[src/rtl/composite_sync_gen.sv]
// rtl/composite_sync_gen.sv - NTSC-style 240p timing and composite sync generator
// Outputs are registered decodes of (h,v), one enabled cycle behind the counters.
module composite_sync_gen #(
  parameter int H_TOTAL     = 858,
  parameter int HSYNC_LEN   = 63,
  parameter int BURST_START = 72,
  parameter int BURST_LEN   = 34,
  parameter int ACT_START   = 122,
  parameter int ACT_LEN     = 720,
  parameter int V_TOTAL     = 262,
  parameter int VSYNC_START = 3,
  parameter int VSYNC_LINES = 3,
  parameter int VACT_START  = 21,
  parameter int VACT_LEN    = 240
) (
  input  logic       clk,
  input  logic       reset,
  input  logic       ce,
  output logic       sync_n,
  output logic       blank,
  output logic       burst,
  output logic       active,
  output logic [9:0] x,
  output logic [8:0] y,
  output logic       line_start,
  output logic       frame_start
);

  localparam logic [9:0] H_LAST    = 10'(H_TOTAL - 1);
  localparam logic [9:0] HS_END    = 10'(HSYNC_LEN);
  localparam logic [9:0] BROAD_END = 10'(H_TOTAL - HSYNC_LEN);
  localparam logic [9:0] B_START   = 10'(BURST_START);
  localparam logic [9:0] B_END     = 10'(BURST_START + BURST_LEN);
  localparam logic [9:0] A_START   = 10'(ACT_START);
  localparam logic [9:0] A_END     = 10'(ACT_START + ACT_LEN);
  localparam logic [8:0] V_LAST    = 9'(V_TOTAL - 1);
  localparam logic [8:0] VS_START  = 9'(VSYNC_START);
  localparam logic [8:0] VS_END    = 9'(VSYNC_START + VSYNC_LINES);
  localparam logic [8:0] VA_START  = 9'(VACT_START);
  localparam logic [8:0] VA_END    = 9'(VACT_START + VACT_LEN);

  localparam bit PARAMS_OK = (HSYNC_LEN < BURST_START) &&
                             (BURST_START + BURST_LEN <= ACT_START) &&
                             (ACT_START + ACT_LEN <= H_TOTAL) &&
                             (VACT_START + VACT_LEN <= V_TOTAL);

  logic [9:0] h;
  logic [8:0] v;

  logic       vsync_line;
  logic       sync_n_d;
  logic       burst_d;
  logic       active_d;
  logic [9:0] x_d;
  logic [8:0] y_d;

  always_comb begin
    vsync_line = (v >= VS_START) && (v < VS_END);
    // Vsync lines carry one broad pulse covering all but the last HSYNC_LEN clocks.
    sync_n_d   = vsync_line ? (h >= BROAD_END) : (h >= HS_END);
    burst_d    = !vsync_line && (h >= B_START) && (h < B_END);
    active_d   = (h >= A_START) && (h < A_END) && (v >= VA_START) && (v < VA_END);
    x_d        = active_d ? (h - A_START) : 10'd0;
    y_d        = active_d ? (v - VA_START) : 9'd0;
  end

  always_ff @(posedge clk) begin
    assert (PARAMS_OK) else $error("composite_sync_gen: unsupported timing parameter set");
    if (reset) begin
      h           <= 10'd0;
      v           <= 9'd0;
      sync_n      <= 1'b1;
      blank       <= 1'b1;
      burst       <= 1'b0;
      active      <= 1'b0;
      x           <= 10'd0;
      y           <= 9'd0;
      line_start  <= 1'b0;
      frame_start <= 1'b0;
    end else if (ce) begin
      if (h == H_LAST) begin
        h <= 10'd0;
        v <= (v == V_LAST) ? 9'd0 : v + 9'd1;
      end else begin
        h <= h + 10'd1;
      end
      sync_n      <= sync_n_d;
      blank       <= !active_d;
      burst       <= burst_d;
      active      <= active_d;
      x           <= x_d;
      y           <= y_d;
      line_start  <= (h == 10'd0);
      frame_start <= (h == 10'd0) && (v == 9'd0);
    end
  end

endmodule

[config.mk]
export PLATFORM = asap7
export DESIGN_NAME = composite_sync_gen
export DESIGN_NICKNAME = d
export VERILOG_FILES = /design/src/rtl/composite_sync_gen.sv
export SDC_FILE = /design/constraint.sdc
export NUM_CORES = 1
export LEC_CHECK = 0
export ABC_AREA = 1
export BUFFER_PORTS_ARGS = -buffer_cell BUFx2_ASAP7_75t_R
export CORE_MARGIN = 2
export CORE_UTILIZATION = 45
export CORNER = BC
export CTS_CLUSTER_SIZE = 12
export DETAILED_ROUTE_END_ITERATION = 6
export HOLD_SLACK_MARGIN = 12.0
export RECOVER_POWER = 25
export SLEW_MARGIN = 20
export SYNTH_ARGS = -nofsm -noshare
export SYNTH_HDL_FRONTEND = slang
export SYNTH_SLANG_ARGS = --single-unit
[constraint.sdc]
# times in ps, capacitances in fF
create_clock -name clk -period 250 [get_ports clk]
set_input_delay 37.5 -clock clk [delete_from_list [all_inputs] [get_ports clk]]
set_output_delay 37.5 -clock clk [all_outputs]
set_load 3 [all_outputs]
==> summary.txt, run 1 <==
status: completed
vias in the first global route: 2323
Syn Std Cell Area: 40.3 um^2
vias per cell: 5.87
reg-to-reg critical path endpoint: x[5]
Worst-Skew Late Latency: 42 ps
Final Max Tran Viols: 0
kind of critical path: flop to flop
final setup fails: 0
DR iter-0 viols: 48
drt drc: 0
Slew HR: 75.3%
Routability Congestion: 0.548
CTS H-tree depth: 2
synthesis-to-finish area growth: 9.16%
Least-Margin Pin Slew: 79.1 ps
CTS buffer count: 5
Cell Rows: 34
Antenna diodes: 0
Antenna Nets Post-Route: 0
critical-path maximum fanout: 11
hold path depth: 3
largest net degree at the start of global routing: 25
Post-DP Area: 43.2 um^2
IO buf count: 26
DR WL/cell: 1.55 um
Final Hold Fails: 0
clock sinks: 43
RSZ-0062 raised after global routing: false
Final nets: 365
fin crit period: 217 ps
maxcap violations: 0
P_leak: 28.6 nW
Worst-path clk slew: 32 ps
root buf cell: BUFx2
Worst Path Required: 279 ps
Hold Path End: y[7]
Reg2Reg Setup Slack: 33 ps
Placed Instances: 422
clk buf depth: 2
post-synthesis instance total: 338
Mapped Avg Cell Area: 0.119 um^2
critical path arrival: 247 ps
largest cells by area after synthesis: DFFHQNx1, NAND2x1, AOI21x1, NAND3x1, NOR2x1
R2R Path Start: v[7]
FF-to-FF path depth: 9
PostCTS Resize Cnt: 0
Setup crit end kind: flop
Seq/Total Area, Yosys: 31.1%
Die Y: 13.5 um
GRT Residual Overflow: 0
total power: 0.000453 W
design area: 44.0 um^2
Core Region: 86.3 um^2
power density over the cells: 10300 mW/mm^2
total global-route track usage: 4.71%
crit path launch type: flop
top cell type's share of synthesized area: 31.1%
Tcrit/Tclk final: 86.9%
Top Ports: 28
Finished Layout Cells: 431
HPWL after detailed placement: 538 um
Hold Crit Class: input port to flop
Starting Density: 46.7%
max frequency: 4.60 GHz
Die W: 13.5 um
VDD IR max: 3.48 mV
Yosys top cell by area: DFFHQNx1
distinct cell type count after synthesis: 29
die area: 181 um^2
drt pass-1 iters: 2
Syn. warnings: 1
CTS tree: built
first-pass GRT wire length: 1130 um
WL final: 667 um
Worst Skew: 3.96 ps
share of layout cells above drive strength 1: 25.3%
setup TNS: 0 ps
hold path startpoint: reset
DR vias: 2529
#FFs+latches synth: 43
Mapped Nets: 341
worst max-delay path, cell delays in order, from the launching register on:
cell and delay [ps]:
DFFHQNx1 56, INVx1 21, NOR2x1 15, AND2x2 21
NAND2x1 13, NAND2x2 9, NOR2x2 23, BUFx6f 26
NAND3x1 9, AOI21x1 10
kinds of logic (layout without fill, tap and decap cells):
group / count (synthesis) / in the layout / share of synthesized area, %
simple gates: 146 / 146 / 36.0
xor+xnor: 12 / 12 / 4.78
compound gates: 65 / 65 / 17.7
buf+inv: 71 / 96 / 10.3
flops: 43 / 43 / 31.1
other cells: 1 / 1 / 0.109
per-layer routing:
metal / GRT usage [%] / wire length [um] / vias to the layer above
M2: 12.2 / 333 / 1336
M4: 1.38 / 31 / 17
M1: - / - / 1110
M5: 1.08 / 12 / 0
M3: 8.30 / 289 / 66
M6: 0 / 0 / 0
M7: 0 / 0 / -
placed cells by master, fill, tap and decap left out, drive strengths merged, types with 2 or more instances in the layout:
master / Yosys / routed
AND2: 18 / 18
AND3: 18 / 18
AND4: 4 / 4
AO21: 15 / 15
AOI21: 30 / 30
BUF: 19 / 42
DFFHQN: 43 / 43
INV: 52 / 54
NAND2: 50 / 50
NAND3: 19 / 19
NOR2: 28 / 28
OA21: 8 / 8
OA211: 2 / 2
OAI21: 9 / 9
OR2: 4 / 4
OR4: 3 / 3
XOR2: 11 / 11
cells in the mapped netlist:
library cell	instances
INVx1	51
NAND2x1	48
DFFHQNx1	43
AOI21x1	30
NOR2x1	27
NAND3x1	19
AND2x2	18
AND3x1	18
AO21x1	15
BUFx2	12
XOR2x2	11
OAI21x1	9
OA21x2	8
AND4x1	4
OR2x2	4
BUFx6f	3
OR4x1	3
BUFx3	2
NAND2x2	2
OA211x2	2
AOI221x1	1
BUFx12f	1
BUFx4f	1
INVx2	1
NOR2x2	1
NOR3x1	1
OR3x1	1
TIELOx1	1
XNOR2x2	1
through the flow:
| step | setup slack, ps | hold slack [ps] | util [%] |
|---|---|---|---|
| finish | 32.7 | 24.3 | 51.0 |
| global route | 25.1 | 23.3 | 51.0 |
| CTS | 33.1 | 23.3 | 51.1 |
| detailed placement | 40.0 | 45.5 | 50.1 |
| global placement | 40.1 | 45.2 | 50.1 |
| floorplan | 53.5 | 45.1 | - |
timing repair:
item,4_1_cts,5_1_grt
endpoints found under the hold margin,1,0
hold buffers,1,0
setup buffers,0,0
state kept, by name (all words and copies together), names as in the netlist:
| register | flops |
|---|---|
| frame_start | 1 |
| active | 1 |
| y | 8 |
| line_start | 1 |
| blank | 1 |
| sync_n | 1 |
| v | 9 |
| x | 10 |
| h | 10 |
| burst | 1 |
worst max-delay path by stage:
| stage | start | endpoint | slack (ps) | cells past startpoint |
|---|---|---|---|---|
| 2_1_floorplan | v[7] | x[1] | 54 | 9 |
| 5_1_grt | v[7] | x[4] | 25 | 9 |
| 3_3_place_gp | v[7] | x[1] | 40 | 9 |
| 6_report | v[7] | x[5] | 33 | 9 |
| 3_5_place_dp | v[7] | x[4] | 40 | 9 |
| 4_1_cts | v[7] | x[4] | 33 | 9 |
power by group:
| part | switching [W] | total (W) | internal, W | leakage [nW] |
|---|---|---|---|---|
| registers | 0.00000236 | 0.000263 | 0.000260 | 7.02 |
| logic | 0.0000245 | 0.0000356 | 0.0000111 | 21.0 |
| clock network | 0.0000940 | 0.000155 | 0.0000606 | 0.576 |
layout make-up:
type / instances / area (um^2)
Inverter: 52 / 2.29
Tie cell: 1 / 0.0437
Clock inverter: 2 / 0.175
Fill cell: 495 / 42.3
Tap cell: 68 / 1.98
Multi-Input combinational cell: 223 / 23.5
Clock buffer: 6 / 0.598
Sequential cell: 43 / 12.5
Timing Repair Buffer: 36 / 2.80
No activity file was read; power rests on OpenSTA's default activity.
==> inputs of run 2 (changes only) <==
- CORE_UTILIZATION: 45 -> 35
- CTS_CLUSTER_SIZE: 12 -> 16
==> run 2 against run 1 <==
Cell area increased by 0.40%. Utilization down 12 points. Cell count increased by 2.1%. Clock skew shrank 1.2 ps. Critical endpoint unchanged. Non-clock buffer count fell by 1. Highest routed layer unchanged.
==> summary.txt, run 2 (synthesized netlist as in run 1, its figures left out) <==
status: completed
Starting Density: 36.0%
post-CTS setup buffers: 0
Post-DP Area: 43.4 um^2
DR iter-0 viols: 45
share of layout cells above drive strength 1: 25.1%
Final Hold Fails: 0
most frequent cells in the layout: INVx1, NAND2x1, DFFHQNx1, AOI21x1, BUFx2
Worst-path clk slew: 19 ps
Routability Congestion: 0.566
fin crit period: 222 ps
most common cell after layout, fill and taps aside: INVx1
largest net degree at the start of global routing: 24
Final Max Tran Viols: 0
Setup crit end kind: flop
crit path cell chain: INVx1 -> NOR2x1 -> AND2x2 -> NAND2x1 -> NAND2x2 -> NOR2x2 -> BUFx3 -> NAND3x1 -> AOI21x1
Tcrit/Tclk final: 88.9%
Hold Crit Class: input port to flop
DR vias: 2552
design area: 44.1 um^2
Final nets: 364
GRT M2 Usage: 9.40%
Top Ports: 28
Setup WS post-layout: 27.8 ps
M4 usage: 0.991%
Antenna Nets Post-Route: 0
vias in the first global route: 2458
Max stage delay on crit path: 54 ps
slowest stage cell, crit path: DFFHQNx1
Core Region: 112 um^2
total global-route track usage: 4.07%
die area: 217 um^2
hold bufs inserted after CTS: 0
Antenna diodes: 0
VDD IR max: 4.28 mV
drt pass-1 iters: 2
RSZ-0062 raised after global routing: false
drt drc: 0
HPWL after detailed placement: 551 um
total power: 0.000446 W
Worst Path Required: 283 ps
WP buf/inv: 2
power density over the cells: 10100 mW/mm^2
pre-CTS setup slack: 30.0 ps
Die Y: 14.7 um
IO buf count: 26
setup TNS: 0 ps
synthesis-to-finish area growth: 9.59%
root buf cell: BUFx4
maxcap violations: 0
largest registers: h (10), x (10), v (9)
GRT Residual Overflow: 0
clock sinks: 43
CTS buffer count: 5
final setup fails: 0
critical path arrival: 255 ps
CTS tree: built
clk buf depth: 2
Slew HR: 75.0%
layer with the highest usage: M2
WL final: 701 um
vias per cell: 5.80
M3 Track Usage GR: 8.14%
Least-Margin Pin Slew: 80.0 ps
crit path launch type: flop
Worst Skew: 2.74 ps
max frequency: 4.50 GHz
Die W: 14.7 um
PostCTS Resize Cnt: 0
critical-path maximum fanout: 11
kind of critical path: flop to flop
Cell Rows: 39
DR WL/cell: 1.59 um
family with the most delay on the worst path: simple AND/OR/NAND/NOR gates
Worst-Skew Late Latency: 43 ps
P_leak: 28.5 nW
first-pass GRT wire length: 1170 um
CTS H-tree depth: 2
[run 2: changes by cell type in the layout (fill, tap and decap cells not counted), sizes merged]
| cell | before | now |
|---|---|---|
| BUF | 42 | 41 |
[run 2: final timing paths]
| path | startpoint | end | slack (ps) | cells past startpoint |
|---|---|---|---|---|
| max | v[7] | x[5] | 28 | 9 |
| min | reset | y[7] | 17 | 2 |
| max reg2reg | v[7] | x[5] | 28 | 9 |
| min reg2reg | active | active | 45 | 3 |
[run 2: stage by stage]
| step | hold WS (ps) | instances | util, % |
|---|---|---|---|
| after global routing | 16.7 | 440 | 39.4 |
| final | 16.6 | 440 | 39.4 |
| after global placement | 45.1 | 432 | 38.8 |
| after detailed placement | 45.5 | 432 | 38.8 |
| after floorplan | 45.1 | 338 | - |
| after CTS | 16.2 | 440 | 39.4 |
[run 2: layout make-up]
cell class | instances | area [um^2]
Clock buffer | 6 | 0.583
Clock inverter | 2 | 0.146
Fill cell | 577 | 67.9
Inverter | 52 | 2.29
Multi-Input combinational cell | 223 | 23.5
Sequential cell | 43 | 12.5
Tap cell | 78 | 2.27
Tie cell | 1 | 0.0437
Timing Repair Buffer | 35 | 2.73
[run 2: power breakdown]
part	leakage [nW]	internal, W	switching (W)
registers	7.02	0.000260	0.00000288
logic	21.0	0.0000112	0.0000242
clock network	0.522	0.0000576	0.0000900
[run 2: layer usage]
| metal | wire length [um] | up-vias |
|---|---|---|
| M5 | 16 | 0 |
| M7 | 0 | - |
| M3 | 331 | 74 |
| M2 | 316 | 1352 |
| M4 | 36 | 18 |
| M6 | 0 | 0 |
| M1 | - | 1108 |
==> inputs of run 3 (changes only) <==
- ABC_AREA: 1 -> default
==> run 3 against run 2 <==
Power rose by 1.1%. Clock skew rose by 1.0 ps. Synthesized cell count fell by 22%. Wire length fell by 9.7%. Largest cell class unchanged.
==> summary.txt, run 3 <==
status: completed
WL final: 633 um
drt pass-1 iters: 3
Antenna diodes: 0
VDD IR max: 3.42 mV
critical path arrival: 258 ps
IO buf count: 26
Starting Density: 36.4%
Placed Instances: 352
total global-route track usage: 4.01%
Slew HR: 70.7%
fin crit period: 230 ps
Least-Margin Pin Slew: 93.7 ps
maxcap violations: 0
Syn Std Cell Area: 35.2 um^2
Die W: 14.0 um
Worst Path Required: 278 ps
kind of critical path: flop to flop
Pint: 0.000340 W
drt drc: 0
CTS buffer count: 5
max frequency: 4.35 GHz
setup TNS: 0 ps
HPWL after detailed placement: 490 um
GRT Residual Overflow: 0
Reg2Reg Setup Slack: 20 ps
distinct cell type count after synthesis: 38
Syn. warnings: 1
first-pass GRT wire length: 1040 um
Yosys top cell by area: DFFHQNx1
top cell type's share of synthesized area: 35.7%
crit path launch type: flop
hold bufs inserted after CTS: 0
most common cell after layout, fill and taps aside: DFFHQNx1
Final Hold Fails: 0
Hold Path End: y[7]
Routability Congestion: 0.549
P_leak: 25.2 nW
Worst-Skew Late Latency: 41 ps
Mapped Avg Cell Area: 0.134 um^2
DR vias: 2247
Hold Crit Class: input port to flop
most frequent cells in the layout: DFFHQNx1, INVx1, BUFx2, AND3x1
Finished Layout Cells: 361
Setup crit end kind: flop
post-CTS setup buffers: 0
PostCTS Resize Cnt: 0
Filler cells: 473
root buf cell: BUFx2
Mapped Nets: 265
#FFs+latches synth: 43
reg-to-reg critical path endpoint: x[7]
Worst Skew: 3.77 ps
R2R Path Start: h[3]
Antenna Nets Post-Route: 0
Sw Ratio: 24.7%
Seq pwr share: 58.5%
crit path cell chain: AO21x1 -> AOI221x1 -> OR4x2 -> OR3x1 -> BUFx3 -> OAI22x1
DR WL/cell: 1.75 um
DR iter-0 viols: 50
Final Max Tran Viols: 0
Tcrit/Tclk final: 91.9%
share of layout cells above drive strength 1: 39.8%
synthesis-to-finish area growth: 9.91%
die area: 197 um^2
Max stage delay on crit path: 58 ps
hold path startpoint: reset
Seq/Total Area, Yosys: 35.7%
CTS tree: built
Switching Power: 0.000112 W
post-synthesis instance total: 262
Comb power frac: 7.1%
slowest stage cell, crit path: DFFHQNx1
prevailing post-synth register cell: DFFHQNx1
clock sinks: 43
RSZ-0062 raised after global routing: false
largest cells by area after synthesis: DFFHQNx1, OAI22x1, XNOR2x2, INVx1, AND3x1
Cell Rows: 36
most frequent cells after synthesis: DFFHQNx1, INVx1, AND3x1
Top Ports: 28
count leader, synth: DFFHQNx1
Core Region: 96.6 um^2
CTS H-tree depth: 2
fraction of synthesis flops using an asynchronous set or reset pin: 0%
final setup fails: 0
Worst-path clk slew: 31 ps
FF-to-FF path depth: 6
clock share of power: 34.4%
largest net degree at the start of global routing: 17
Die Y: 14.0 um
power density over the cells: 11700 mW/mm^2
critical-path maximum fanout: 15
vias in the first global route: 2147
largest registers: h (10), x (10), v (9)
vias per cell: 6.22
Final nets: 291
clk buf depth: 2
hold path depth: 3
run 3: cell types whose count changed in the layout (fill, tap and decap cells not counted), moves of 14 or more:
cell | before | now
INVx1 | 51 | 33
NOR2x1 | 27 | 5
OAI22x1 | 0 | 14
NAND3x1 | 19 | 0
AOI21x1 | 30 | 9
NAND2x1 | 48 | 11
run 3: how the worst max path moves through the flow:
stage,startpoint,endpoint,slack [ps],depth (start not counted)
2_1_floorplan,v[6],y[2],35,8
3_3_place_gp,h[3],blank,31,6
3_5_place_dp,h[3],blank,29,6
4_1_cts,h[3],x[7],22,6
5_1_grt,h[3],x[7],14,6
6_report,h[3],x[7],20,6
run 3: metal layers:
metal	wire, um	global-route usage (%)	vias up
M1	-	-	935
M2	276	9.21	1214
M3	311	8.06	77
M4	28	0.805	21
M5	16	1.28	0
M6	0	0	0
M7	0	0	-
run 3: area by class of cell:
| cell class | count | area [um^2] | share of cell area [%] |
|---|---|---|---|
| Multi-Input combinational cell | 162 | 18.5 | 47.8 |
| Sequential cell | 43 | 12.5 | 32.4 |
| Timing Repair Buffer | 41 | 3.19 | 8.26 |
| Tap cell | 72 | 2.10 | 5.43 |
| Inverter | 34 | 1.50 | 3.89 |
| Clock buffer | 7 | 0.714 | 1.85 |
| Clock inverter | 1 | 0.0729 | 0.189 |
| Tie cell | 1 | 0.0437 | 0.113 |
run 3: through the flow:
| stage | instance area (um^2) | total power [W] | util, % | setup WS [ps] | hold slack, ps |
|---|---|---|---|---|---|
| 2_1_floorplan | 35.2 | 0.000303 | - | 35.0 | 34.0 |
| 3_3_place_gp | 37.8 | 0.000306 | 39.1 | 30.8 | 35.2 |
| 3_5_place_dp | 37.8 | 0.000307 | 39.1 | 28.9 | 35.4 |
| 4_1_cts | 38.6 | 0.000453 | 39.9 | 21.8 | 12.7 |
| 5_1_grt | 38.7 | 0.000462 | 40.0 | 13.8 | 22.9 |
| 6_report | 38.7 | 0.000451 | 40.0 | 20.3 | 23.3 |
run 3: kinds of logic after synthesis:
family | share of synthesized area, %
AO/OA/AOI/OAI | 18.7
XOR/XNOR | 8.67
AND/OR/NAND/NOR | 25.2
buffers and inverters | 11.7
flip-flops | 35.7
other | 0.124
run 3: critical path, delay by kind of cell (launching register included):
family	cells	cell delay [ps]
buffers and inverters	1	27
AND/OR/NAND/NOR	2	64
flip-flops	1	58
AO/OA/AOI/OAI	3	64
run 3: power groups by stage:
stage          Clock [W]  Sequential, W  Combinational [W]
3_5_place_dp           0       0.000274          0.0000322
4_1_cts         0.000157       0.000264          0.0000322
5_1_grt         0.000164       0.000264          0.0000339
2_1_floorplan          0       0.000273          0.0000304
6_report        0.000155       0.000264          0.0000321
3_3_place_gp           0       0.000274          0.0000321
